`src/rtl/proc_instr_sequencer.sv`:
```
// Instruction sequencer: queues host instruction words and issues them one at a time to simple_processor.
// Optional WAIT_DONE watchdog with HALT state and sticky timeout_err, enabled by defining SEQ_TIMEOUT_EN.
module proc_instr_sequencer #(
    parameter int FIFO_DEPTH     = 4,
    parameter int TIMEOUT_CYCLES = 64
) (
    input  logic                          clk_50MHz,
    input  logic                          reset_n,
    input  logic                          in_valid,
    input  logic [15:0]                   in_data,
    output logic                          in_ready,
    input  logic                          seq_enable,
    input  logic                          flush,
    output logic [15:0]                   proc_din,
    output logic                          proc_run,
    input  logic                          proc_done,
    output logic                          busy,
    output logic [$clog2(FIFO_DEPTH):0]   fifo_count,
    output logic [15:0]                   issued_count,
    output logic                          timeout_err
);

    localparam int AW = $clog2(FIFO_DEPTH);
    localparam int CW = AW + 1;

    typedef enum logic [1:0] {
        IDLE,
        ISSUE,
        WAIT_DONE,
        HALT
    } state_t;

    state_t        state;
    logic [15:0]   mem [FIFO_DEPTH];
    logic [AW-1:0] wr_ptr;
    logic [AW-1:0] rd_ptr;
    logic          full;
    logic          empty;
    logic          push;
    logic          issue;

    assign full     = (fifo_count == CW'(FIFO_DEPTH));
    assign empty    = (fifo_count == '0);
    assign in_ready = !full;

    // flush wins over both a same-cycle push and a same-cycle issue
    assign push  = in_valid && !full && !flush;
    assign issue = (state == IDLE) && seq_enable && !empty && !flush;

    always_ff @(posedge clk_50MHz) begin
        if (push) begin
            mem[wr_ptr] <= in_data;
        end
    end

    always_ff @(posedge clk_50MHz or negedge reset_n) begin
        if (!reset_n) begin
            wr_ptr     <= '0;
            rd_ptr     <= '0;
            fifo_count <= '0;
        end else if (flush) begin
            wr_ptr     <= '0;
            rd_ptr     <= '0;
            fifo_count <= '0;
        end else begin
            if (push) begin
                wr_ptr <= wr_ptr + AW'(1);
            end
            if (issue) begin
                rd_ptr <= rd_ptr + AW'(1);
            end
            case ({push, issue})
                2'b10:   fifo_count <= fifo_count + CW'(1);
                2'b01:   fifo_count <= fifo_count - CW'(1);
                default: fifo_count <= fifo_count;
            endcase
        end
    end

`ifdef SEQ_TIMEOUT_EN
    localparam int TW = (TIMEOUT_CYCLES > 2) ? $clog2(TIMEOUT_CYCLES) : 1;
    logic [TW-1:0] wait_timer;

    always_ff @(posedge clk_50MHz or negedge reset_n) begin
        if (!reset_n) begin
            state        <= IDLE;
            proc_din     <= '0;
            proc_run     <= 1'b0;
            busy         <= 1'b0;
            issued_count <= '0;
            timeout_err  <= 1'b0;
            wait_timer   <= '0;
        end else begin
            case (state)
                IDLE: begin
                    if (issue) begin
                        state    <= ISSUE;
                        proc_din <= mem[rd_ptr];
                        proc_run <= 1'b1;
                        busy     <= 1'b1;
                    end
                end
                ISSUE: begin
                    state      <= WAIT_DONE;
                    proc_run   <= 1'b0;
                    wait_timer <= '0;
                end
                WAIT_DONE: begin
                    // a timed-out word is abandoned without counting it
                    if (proc_done) begin
                        state        <= IDLE;
                        busy         <= 1'b0;
                        issued_count <= issued_count + 16'd1;
                    end else if (wait_timer == TW'(TIMEOUT_CYCLES - 1)) begin
                        state       <= HALT;
                        busy        <= 1'b0;
                        timeout_err <= 1'b1;
                    end else begin
                        wait_timer <= wait_timer + TW'(1);
                    end
                end
                HALT: begin
                    if (flush) begin
                        state       <= IDLE;
                        timeout_err <= 1'b0;
                    end
                end
                default: state <= IDLE;
            endcase
        end
    end
`else
    logic [31:0] unused_timeout_cycles;
    assign unused_timeout_cycles = TIMEOUT_CYCLES;
    assign timeout_err           = 1'b0;

    always_ff @(posedge clk_50MHz or negedge reset_n) begin
        if (!reset_n) begin
            state        <= IDLE;
            proc_din     <= '0;
            proc_run     <= 1'b0;
            busy         <= 1'b0;
            issued_count <= '0;
        end else begin
            case (state)
                IDLE: begin
                    if (issue) begin
                        state    <= ISSUE;
                        proc_din <= mem[rd_ptr];
                        proc_run <= 1'b1;
                        busy     <= 1'b1;
                    end
                end
                ISSUE: begin
                    state    <= WAIT_DONE;
                    proc_run <= 1'b0;
                end
                WAIT_DONE: begin
                    if (proc_done) begin
                        state        <= IDLE;
                        busy         <= 1'b0;
                        issued_count <= issued_count + 16'd1;
                    end
                end
                default: state <= IDLE;
            endcase
        end
    end
`endif

endmodule

```
`config.mk`:
```
export PLATFORM = ihp-sg13g2
export DESIGN_NAME = proc_instr_sequencer
export DESIGN_NICKNAME = d
export VERILOG_FILES = /design/src/rtl/proc_instr_sequencer.sv
export SDC_FILE = /design/constraint.sdc
export NUM_CORES = 1
export LEC_CHECK = 0
export ABC_AREA = 1
export BUFFER_PORTS_ARGS = -buffer_cell sg13g2_buf_4
export CAP_MARGIN = 20
export CORE_MARGIN = 22
export CORE_UTILIZATION = 37
export DETAILED_ROUTE_END_ITERATION = 8
export PLACE_DENSITY_LB_ADDON = 0.08
export SYNTH_ARGS = -nofsm -noshare
export SYNTH_HDL_FRONTEND = slang
export SYNTH_SLANG_ARGS = --single-unit
```
`constraint.sdc`:
```
create_clock -name clk_50MHz -period 1.7 [get_ports clk_50MHz]
set_clock_uncertainty 0.15 [all_clocks]
set_input_delay 0.085 -clock clk_50MHz [delete_from_list [all_inputs] [get_ports clk_50MHz]]
set_output_delay 0.085 -clock clk_50MHz [all_outputs]
set_load 0.01 [all_outputs]
```
# == After elaboration in Yosys (flattened, before gate mapping) ==
# Memories as Yosys holds them, arrays and structs flattened. A register that Yosys moved wholly into a read port is not among the register bits.
# Cells that the tools add are included.
# word_totals
regBits,27
ram_bits,64
in_bits,22
output_inout_bits,39
wordCells,56
memories,1
# memory_table
name,depth,width,rd,rd_clocked_by_memory_dff,write_ports,line,source
mem,4,16,1,1,1,34,logic [15:0] mem [FIFO_DEPTH];
# op_classes
n_addsub,5
n_eq_ne,7
n_mux,15
n_reduce_logical,21
# op_table
op,n
$add 16x1->16 const B,1
$mux 2,6
$reduce_and 2->1,4
$reduce_bool 2->1,4
$pmux 2 s3,1
$pmux 3 s2,1
$logic_and 1x1->1,5
$add 2x1->2 const B,2
$eq 2x1->1 const B,2
$eq 2x2->1 const B,2
$logic_not 1->1,4
$mux 1,4
$ne 2x2->1 const B,2
$pmux 1 s2,2
$add 3x1->3 const B,1
$eq 3x3->1 const B,1
$logic_not 3->1,1
$mux 3,1
$reduce_and 3->1,1
$reduce_bool 3->1,1
$sub 3x1->3 const B,1
$logic_not 2->1,1

# == Logic depth before layout (Yosys ltp) ==
# Gate-level depths: netlist of run 1.
# depth
depth_word,7
mapped_depth,10

# == Worst setup path before layout of run 1 ==
# Ideal clock, no wire load.
# synth_path
path_type,reg-to-reg
from,reg issued_count[1]
to,reg issued_count[15]
t_arrival_ns,1.180
required_ns,1.427
setup_slack_ns,0.247
path_stages_with_launch,9
synth_period_minus_slack_ns,1.453
cell_sequence,dfrbpq_1 nand2_1 nor3_2 nand4_1 nor3_2 nand3_1 nor3_2 nand3_1 xnor2_1
# synth_via
elab_chain_len,1
# synth_rtl
item,line,source
"start, declared",19,"output logic [15:0] issued_count,"
"start signal, assigned",162,issued_count <= issued_count + 16'd1;
$add 16x1->16,162,
# Every way passes these cells.
# A chain may end at the register's enable or synchronous reset.

# == Worst setup path in the final report of run 1 ==
# layout_path
from,reg issued_count[1]
to,reg issued_count[14]
# Same word-level chain as after synthesis.

==> results of run 1 <==
==> cells by family (layout without fill, tap and decap cells) <==
family	count (synthesis)	count (layout)	share of synthesized area, %
flops	107	107	60.50
xor+xnor	13	13	2.178
buf+inv	90	219	6.367
simple gates	148	148	13.40
compound gates	157	157	17.17
mux	1	1	0.2094
other cells	2	65	0.1675
==> how the worst max path moves through the flow <==
stage / startpoint / end / cells after the start
6_report: issued_count[1]$_DFFE_PN0P_ / issued_count[14]$_DFFE_PN0P_ / 9
5_1_grt: fifo_count[1]$_DFFE_PN0P_ / mem[1][13]$_DFFE_PP_ / 8
4_1_cts: fifo_count[1]$_DFFE_PN0P_ / mem[0][8]$_DFFE_PP_ / 8
3_5_place_dp: fifo_count[1]$_DFFE_PN0P_ / mem[0][3]$_DFFE_PP_ / 8
3_3_place_gp: fifo_count[1]$_DFFE_PN0P_ / mem[0][2]$_DFFE_PP_ / 9
2_1_floorplan: issued_count[1]$_DFFE_PN0P_ / issued_count[15]$_DFFE_PN0P_ / 8
==> report_power, final <==
part           internal [mW]  switching [mW]
combinational          0.769           0.800
sequential              4.73           0.353
clock                   1.42           0.715
==> flip-flops by register name, summed over array words and instances, names as in the netlist <==
name and cells:
busy 1, fifo_count 3, issued_count 16, mem 64
proc_din 16, proc_run 1, rd_ptr 2, state 2
wr_ptr 2
==> Yosys cell counts, types with 5 or more instances <==
cell	count	share of area, %
dfrbpq_1	107	61
nand2_1	107	9.0
o21ai_1	100	10
inv_1	58	3.6
a21oi_1	39	4.1
buf_1	31	2.6
a21o_1	17	2.5
nor2_1	12	1.0
nand3_1	10	1.0
xnor2_1	10	1.7
nand4_1	5	0.63
nor3_1	5	0.52
==> tightest hold or removal path, delay by kind of cell, from the launching register on <==
| family | cells | cell delay (ps) |
|---|---|---|
| AOI/OAI and AO/OA | 1 | 40 |
| DFF | 1 | 170 |
| and+or+nand+nor | 1 | 40 |
==> per-layer routing <==
metal / GRT usage (%) / up-vias / wire (um)
Metal3: 9.688 / 36 / 7266
Metal5: 0 / - / 7
Metal1: - / 2095 / -
Metal2: 14.32 / 1629 / 8553
Metal4: 0 / 3 / 261
==> stage by stage <==
stage                     power, mW  setup WS, ps
final                         8.784         207.5
after global routing          9.223         27.21
after CTS                     8.882         132.1
after detailed placement      6.685         142.9
after global placement        6.653         170.4
after floorplan               5.899         247.3
==> cells in the final DEF (no fill, tap or decap), types with 10 or more instances in the layout <==
master and n:
nand2_1 107, tiehi 64, xnor2_1 10, buf_4 60
buf_1 53, nand3_1 10, a21o_1 17, o21ai_1 100
dlygate4sd3_1 21, nor2_1 11, dfrbpq_1 107, buf_16 16
inv_1 63, a21oi_1 39
==> timing repair <==
action,4_1_cts,5_1_grt
gates resized for setup,0,1
setup buffers,0,4
hold buffers,21,0
hold endpoints to repair,78,0
setup endpoints to repair,0,9
==> final cells by class <==
class	count	share of cell area (%)
flip-flops and latches	107	46.22
multi-input cells	319	25.22
repair buffers	138	14.67
clock buffers	17	6.608
tie cells	65	4.160
inverters	59	2.880
clock inverters	5	0.2400
==> reports/metrics.csv, run 1 <==
metric,value,unit
grt_setup_unrepaired,no,
port_buffers,59,
grt_pass1_vias,4004,
ys_warn_count,1,
cts_buffers,17,
report.final.slew_viol_count,0,
drv_cap,0,
max_slew.worst_pin.slew,269.4,ps
seq_area_frac_synth,60.50,%
leakagePower,805.3,nW
htreeDepth,4,
vias,3763,
synth_seq_cells,107,
drt_iter0_markers,137,
hold_path_depth,2,
drv_fanout,1,
layout-drive-gt1-share,12.39,%
netlist_instances,518,
routed_wl,16.09,mm
endpoint_kind,flop,
slew-limit-headroom,89.26,%
globalRouteTotalUtil,5.877,%
dp.cells,663,
fmax,670.0,MHz
ff2ff_setup_slack,210,ps
cts_sinks,107,
multiInputGateArea,0.002859,mm^2
crit_path_top_delay_cell,dfrbpq_1,
die_h,197.0,um
crit_type,reg2reg,
n_antenna_cell,0,
hold_slack,134.7,ps
tns,0,ps
period_needed,1493,ps
synth-main-ff-cell,dfrbpq_1,
std_cell_rows,40,
grt_pass1_wl,25.75,mm
crit_arrival,1530,ps
wl_per_cell,22.66,um
clock_path_buffers,2,
setup_viol,0,
clk_latency,300,ps
core,0.02308,mm^2
status,finished with violations,
instances_no_fill,710,
antenna_found_initial,0,
ir_drop,0.01204,V
nWellTaps,0,
drtAntennaViolNets,0,
crit-reg2reg-launch,issued_count[1]$_DFFE_PN0P_,
stdcell_area,0.01134,mm^2
critPathTopFamily,simple AND/OR/NAND/NOR gates,
placed_area,0.01018,mm^2
start_kind,flop,
min_from,mem[2][13]$_DFFE_PP_,
tritoncts,done,
viasPerCell,5.300,
powerDensity,774.6,mW/mm^2
cp_slowest_stage_delay,230,ps
initial_core_util,37.54,%
hpwl,12.37,mm
r2r_cells,9,
final_core_util,49.14,%
worst_hold_path_type,reg2reg,
overflow,0,
path_cells,nand2_1 > nor3_2 > nand4_1 > nor3_1 > nand4_1 > nor3_1 > nand2_1 > nand2_1 > nand2_1,
grt_max_degree,17,
synth_area,0.008664,mm^2
drc,0,
cp.required,1740,ps
drt-pass1-iter-count,4,
clockRootBuffer,buf_8,
syn2layout_area_growth,30.89,%
worstPathMaxFanout,5,
ios,61,
clk_pin_slew_worst_paths,30,ps
crit_buf_inv,0,
final_nets,729,
cpMostUsedCell,nand2_1,
min_to,mem[2][13]$_DFFE_PP_,
avgSynthCellArea,16.73,um^2
violations,max-fanout violations,
place.gp.congestion,0.5205,
die_w,197.0,um
dieArea,0.03882,mm^2
timing.final.hold_violations,0,
n_fill_cell,1342,
r2r-end,issued_count[14]$_DFFE_PN0P_,
yosys.cell_types.count,23,
regArea,0.005242,mm^2
period_share,87.80,%
(Power assumes the default switching activity.)
==> run 2: changes to the inputs <==
--- a/config.mk
+++ b/config.mk
@@ -9,7 +9,7 @@
 export BUFFER_PORTS_ARGS = -buffer_cell sg13g2_buf_4
 export CAP_MARGIN = 20
 export CORE_MARGIN = 22
-export CORE_UTILIZATION = 37
+export CORE_UTILIZATION = 25
 export DETAILED_ROUTE_END_ITERATION = 8
 export PLACE_DENSITY_LB_ADDON = 0.08
 export SYNTH_ARGS = -nofsm -noshare
==> run 2 against run 1 <==
The flow still finishes with violations (max-fanout violations); sequential power barely moved; hold slack improved by 3.2 ps; wire length rose by 11%; die area rose by 36%; critical path type is now in2reg; critical endpoint is now fifo_count[2]$_DFFE_PN0P_; largest cell class unchanged.
==> reports/metrics.csv, run 2 (synthesized netlist as in run 1, its figures left out) <==
metric,value,unit
slew-limit-headroom,82.58,%
wl_per_cell,25.20,um
core,0.03441,mm^2
drc,0,
place_ws,157.3,ps
setup_viol,0,
cts_sinks,107,
largest_reg_flops,64,
n_antenna_cell,0,
drv_cap,0,
regArea,0.005242,mm^2
grt_setup_unrepaired,yes,
fmax,609.7,MHz
vias,3888,
tritoncts,done,
overflow,0,
top_usage_layer,Metal2,
period_share,96.47,%
hpwl,13.93,mm
ios,61,
drv_fanout,1,
antenna_found_initial,0,
worstPathMaxFanout,6,
nWellTaps,0,
layout-drive-gt1-share,12.55,%
ir_drop,0.01356,V
clockRootBuffer,buf_8,
largest-register,mem,
crit_type,in2reg,
drt_iter0_markers,111,
place.gp.congestion,0.4714,
tns,0,ps
drtAntennaViolNets,0,
n_fill_cell,2272,
grt_util_metal2,11.15,%
die_h,230.2,um
syn2layout_area_growth,30.64,%
max_slew.worst_pin.slew,436.7,ps
worst_hold_path_type,reg2reg,
worst_slack,59.93,ps
cp.required,1720,ps
clock_path_buffers,2,
initial_core_util,25.18,%
clk_latency,300,ps
htreeDepth,4,
powerDensity,780.7,mW/mm^2
multiInputGateArea,0.002856,mm^2
final_nets,728,
final_core_util,32.90,%
metal3_usage,8.239,%
grt_max_degree,17,
period_needed,1640,ps
hold_slack,137.9,ps
instances_no_fill,709,
routed_wl,17.87,mm
report.final.slew_viol_count,0,
port_buffers,59,
viasPerCell,5.484,
crit_arrival,1660,ps
clk_pin_slew_worst_paths,30,ps
std_cell_rows,49,
cts_buffers,17,
status,finished with violations,
dp.cells,666,
metal4_usage,0,%
violations,max-fanout violations,
reg_top3,"mem: 64 flops, issued_count: 16 flops, proc_din: 16 flops",
timing.final.hold_violations,0,
endpoint_kind,flop,
drt-pass1-iter-count,4,
die_w,230.2,um
start_kind,input port,
globalRouteTotalUtil,4.773,%
grt_pass1_wl,27.83,mm
leakagePower,1505,nW
dieArea,0.05297,mm^2
grt_pass1_vias,4152,
final_cell_mix,"107 x nand2_1, 107 x dfrbpq_1, 100 x o21ai_1",
==> run 2: timing repair <==
item,in CTS,in global routing
endpoints found under the hold margin,86,0
endpoints found under the setup margin,0,21
setup buffers,0,0
resized for setup,0,1
hold buffers,21,0
==> run 2: cell type report <==
cell class	count	share of cell area [%]
flip-flops and latches	107	46.31
multi-input cells	319	25.23
repair buffers	137	14.54
clock buffers	17	6.621
tie cells	65	4.168
inverters	59	2.886
clock inverters	5	0.2405
==> run 2: final timing paths <==
kind / startpoint / endpoint / slack, ps / depth (start not counted)
max: flush / fifo_count[2]$_DFFE_PN0P_ / 60 / 12
min reg2reg: mem[3][6]$_DFFE_PP_ / mem[3][6]$_DFFE_PP_ / 140 / 2
max in group asynchronous: reset_n / proc_din[10]$_DFFE_PN0P_ / 720 / 4
min: mem[3][6]$_DFFE_PP_ / mem[3][6]$_DFFE_PP_ / 140 / 2
max reg2reg: fifo_count[1]$_DFFE_PN0P_ / mem[2][11]$_DFFE_PP_ / 150 / 8
min in group asynchronous: reset_n / issued_count[3]$_DFFE_PN0P_ / 240 / 2
==> run 2: worst max-delay path, cell delays in order <==
cell	delay (ps)
dlygate4sd3_1	370
buf_4	90
inv_1	90
nand4_1	130
nor2b_1	120
inv_1	140
nor2_1	200
nor2_1	90
a21oi_1	110
xnor2_1	110
nand3_1	90
o21ai_1	50
==> run 2: metrics by stage <==
stage | instance area, um^2 | power [mW]
after floorplan | 9121 | 5.899
after global placement | 10200 | 6.704
after detailed placement | 10200 | 6.725
after CTS | 11320 | 8.954
after global routing | 11320 | 9.296
final | 11320 | 8.836
==> run 2: where the power goes <==
| part | total, mW | internal [mW] | switching [mW] |
|---|---|---|---|
| registers | 5.10 | 4.73 | 0.367 |
| clock network | 2.16 | 1.42 | 0.737 |
| logic | 1.58 | 0.767 | 0.816 |
| total | 8.84 | 6.91 | 1.92 |
==> run 2: metal layers <==
metal,share of wire [%],routed length (um),vias up
Metal4,1.3,235,0
Metal1,-,-,2095
Metal2,51,9100,1755
Metal5,0,0,-
Metal3,48,8534,38
==> run 3: changes to the inputs <==
--- a/config.mk
+++ b/config.mk
@@ -6,11 +6,12 @@
 export NUM_CORES = 1
 export LEC_CHECK = 0
 export ABC_AREA = 1
-export BUFFER_PORTS_ARGS = -buffer_cell sg13g2_buf_4
+export BUFFER_PORTS_ARGS = -buffer_cell sg13g2_buf_2
 export CAP_MARGIN = 20
 export CORE_MARGIN = 22
 export CORE_UTILIZATION = 25
 export DETAILED_ROUTE_END_ITERATION = 8
+export GPL_TIMING_DRIVEN = 0
 export PLACE_DENSITY_LB_ADDON = 0.08
 export SYNTH_ARGS = -nofsm -noshare
 export SYNTH_HDL_FRONTEND = slang
==> run 3 against run 2 <==
The flow still finishes with violations (max-fanout violations); total power down 0.55%; sequential power about the same; first-iteration DRC count is 3.6% lower; core utilization fell by 0.35 points; largest power group unchanged; sequential cell count is the same; global-route usage increased by 0.78 points; final cell count rose by 2.7%; sequential share of layout area grew 0.53 points.
==> reports/metrics.csv, run 3 (synthesized netlist as in run 1, its figures left out) <==
metric,value,unit
status,finished with violations,
violations,max-fanout violations,
stdcell_area,0.01120,mm^2
die_h,230.2,um
top_layer,Metal4,
overflow,0,
final_nets,747,
nWellTaps,0,
drt-pass1-iter-count,4,
vias,3968,
viasPerCell,5.451,
tritoncts,done,
leakagePower,1502,nW
start_kind,flop,
ir_drop,0.02289,V
max_slew.worst_pin.slew,342.7,ps
largest_reg_flops,64,
setup_viol,0,
globalRouteTotalUtil,5.551,%
cpMostUsedCell,buf_1,
htreeDepth,4,
slew-limit-headroom,86.33,%
layout-drive-gt1-share,15.11,%
path_cells,buf_1 > buf_1 > inv_2 > buf_1 > buf_1 > a21oi_1 > o21ai_1 > nand2_1 > o21ai_1,
grt_pass1_vias,4271,
r2r-end,proc_din[6]$_DFFE_PN0P_,
timing.final.hold_violations,0,
worst_hold_path_type,in2reg,
clockRootBuffer,buf_8,
endpoint_kind,flop,
crit-reg2reg-launch,rd_ptr[1]$_DFFE_PN0P_,
crit_arrival,1590,ps
antenna_found_initial,0,
instances_no_fill,728,
initial_core_util,25.18,%
clk_latency,300,ps
n_fill_cell,2303,
drv_cap,0,
dp.cells,673,
drtAntennaViolNets,0,
syn2layout_area_growth,29.24,%
clock_path_buffers,2,
fmax,637.3,MHz
wl_per_cell,29.28,um
placed_area,0.009896,mm^2
ff2ff_setup_slack,130,ps
die_w,230.2,um
crit_type,reg2reg,
grt_pass1_wl,31.26,mm
hpwl,16.25,mm
dieArea,0.05297,mm^2
clk_pin_slew_worst_paths,30,ps
place.gp.congestion,0.4711,
grt_max_degree,17,
metal4WireLength,148,um
power,8.788,mW
period_share,92.30,%
cts_sinks,107,
wl_metal3,10.14,mm
cp_slowest_stage_delay,210,ps
endpoint,proc_din[6]$_DFFE_PN0P_,
reg_top3,"mem: 64 flops, issued_count: 16 flops, proc_din: 16 flops",
drv_fanout,1,
cts_buffers,17,
ios,61,
layout_commonest_cell,nand2_1,
n_antenna_cell,0,
std_cell_rows,49,
wl_metal2,11.02,mm
powerDensity,784.9,mW/mm^2
port_buffers,59,
report.final.slew_viol_count,0,
r2r_cells,9,
routed_wl,21.32,mm
worstPathMaxFanout,8,
core,0.03441,mm^2
hold_slack,33.14,ps
final_cell_mix,"106 x nand2_1, 105 x dfrbpq_1, 100 x o21ai_1",
cp.required,1720,ps
crit_start,rd_ptr[1]$_DFFE_PN0P_,
period_needed,1569,ps
largest-register,mem,
drc,0,
crit_path_top_delay_cell,buf_1,
drt_iter0_markers,107,
==> run 3: cell count changes in the layout (fill, tap and decap cells not counted), sizes merged <==
cell | before | now
buf | 133 | 152
==> run 3: metrics by stage <==
step                      setup WS (ps)  util, %  setup TNS (ps)
after floorplan                   247.3        -               0
after global placement           -39.52    28.07          -177.2
after detailed placement         -255.4    28.76           -1948
after CTS                        0.7154    32.06               0
after global routing            -0.2433    32.54         -0.2433
final                             130.9    32.54               0
==> run 3: worst min path at each step <==
stage	from	to	slack, ps	depth (start not counted)
CTS	seq_enable	proc_din[0]$_DFFE_PN0P_	30	6
detailed placement	proc_done	state[1]$_DFFE_PN0P_	90	2
global placement	proc_done	state[1]$_DFFE_PN0P_	100	2
global route	seq_enable	proc_din[0]$_DFFE_PN0P_	20	6
finish	seq_enable	proc_din[0]$_DFFE_PN0P_	30	6
floorplan	flush	rd_ptr[0]$_DFFE_PN0P_	-6	1
==> run 3: cell type report <==
| cell class | count | area, um^2 | share of cell area, % |
|---|---|---|---|
| Sequential cell | 107 | 5245 | 46.85 |
| Multi-Input combinational cell | 319 | 2867 | 25.60 |
| Timing Repair Buffer | 125 | 1274 | 11.38 |
| Clock buffer | 17 | 749.3 | 6.693 |
| Tie cell | 65 | 471.7 | 4.213 |
| Inverter | 59 | 328.4 | 2.933 |
| Buffer | 31 | 234.1 | 2.090 |
| Clock inverter | 5 | 27.22 | 0.2431 |
==> run 3: critical path, delay by kind of cell, from the launching register on <==
kind            cells  cell delay [ps]
buf+inv             5              820
compound gates      3              220
flops               1              160
simple gates        1               90
==> run 3: repair_timing <==
action / in CTS / in global routing
setup buffers: 0 / 12
pin swaps: 0 / 7
endpoints found under the setup margin: 25 / 69
hold endpoints to repair: 77 / 0
gates cloned: 0 / 0
resized for setup: 9 / 25
hold buffers: 21 / 0
==> run 3: routing by layer <==
metal	up-vias	global-route usage [%]
Metal1	2134	-
Metal2	1792	13.10
Metal3	42	9.472
Metal4	0	0
Metal5	-	0
==> run 3: power by group <==
part	switching [mW]	internal, mW	total, mW
clock network	0.737	1.42	2.16
logic	0.904	0.662	1.57
registers	0.333	4.73	5.07
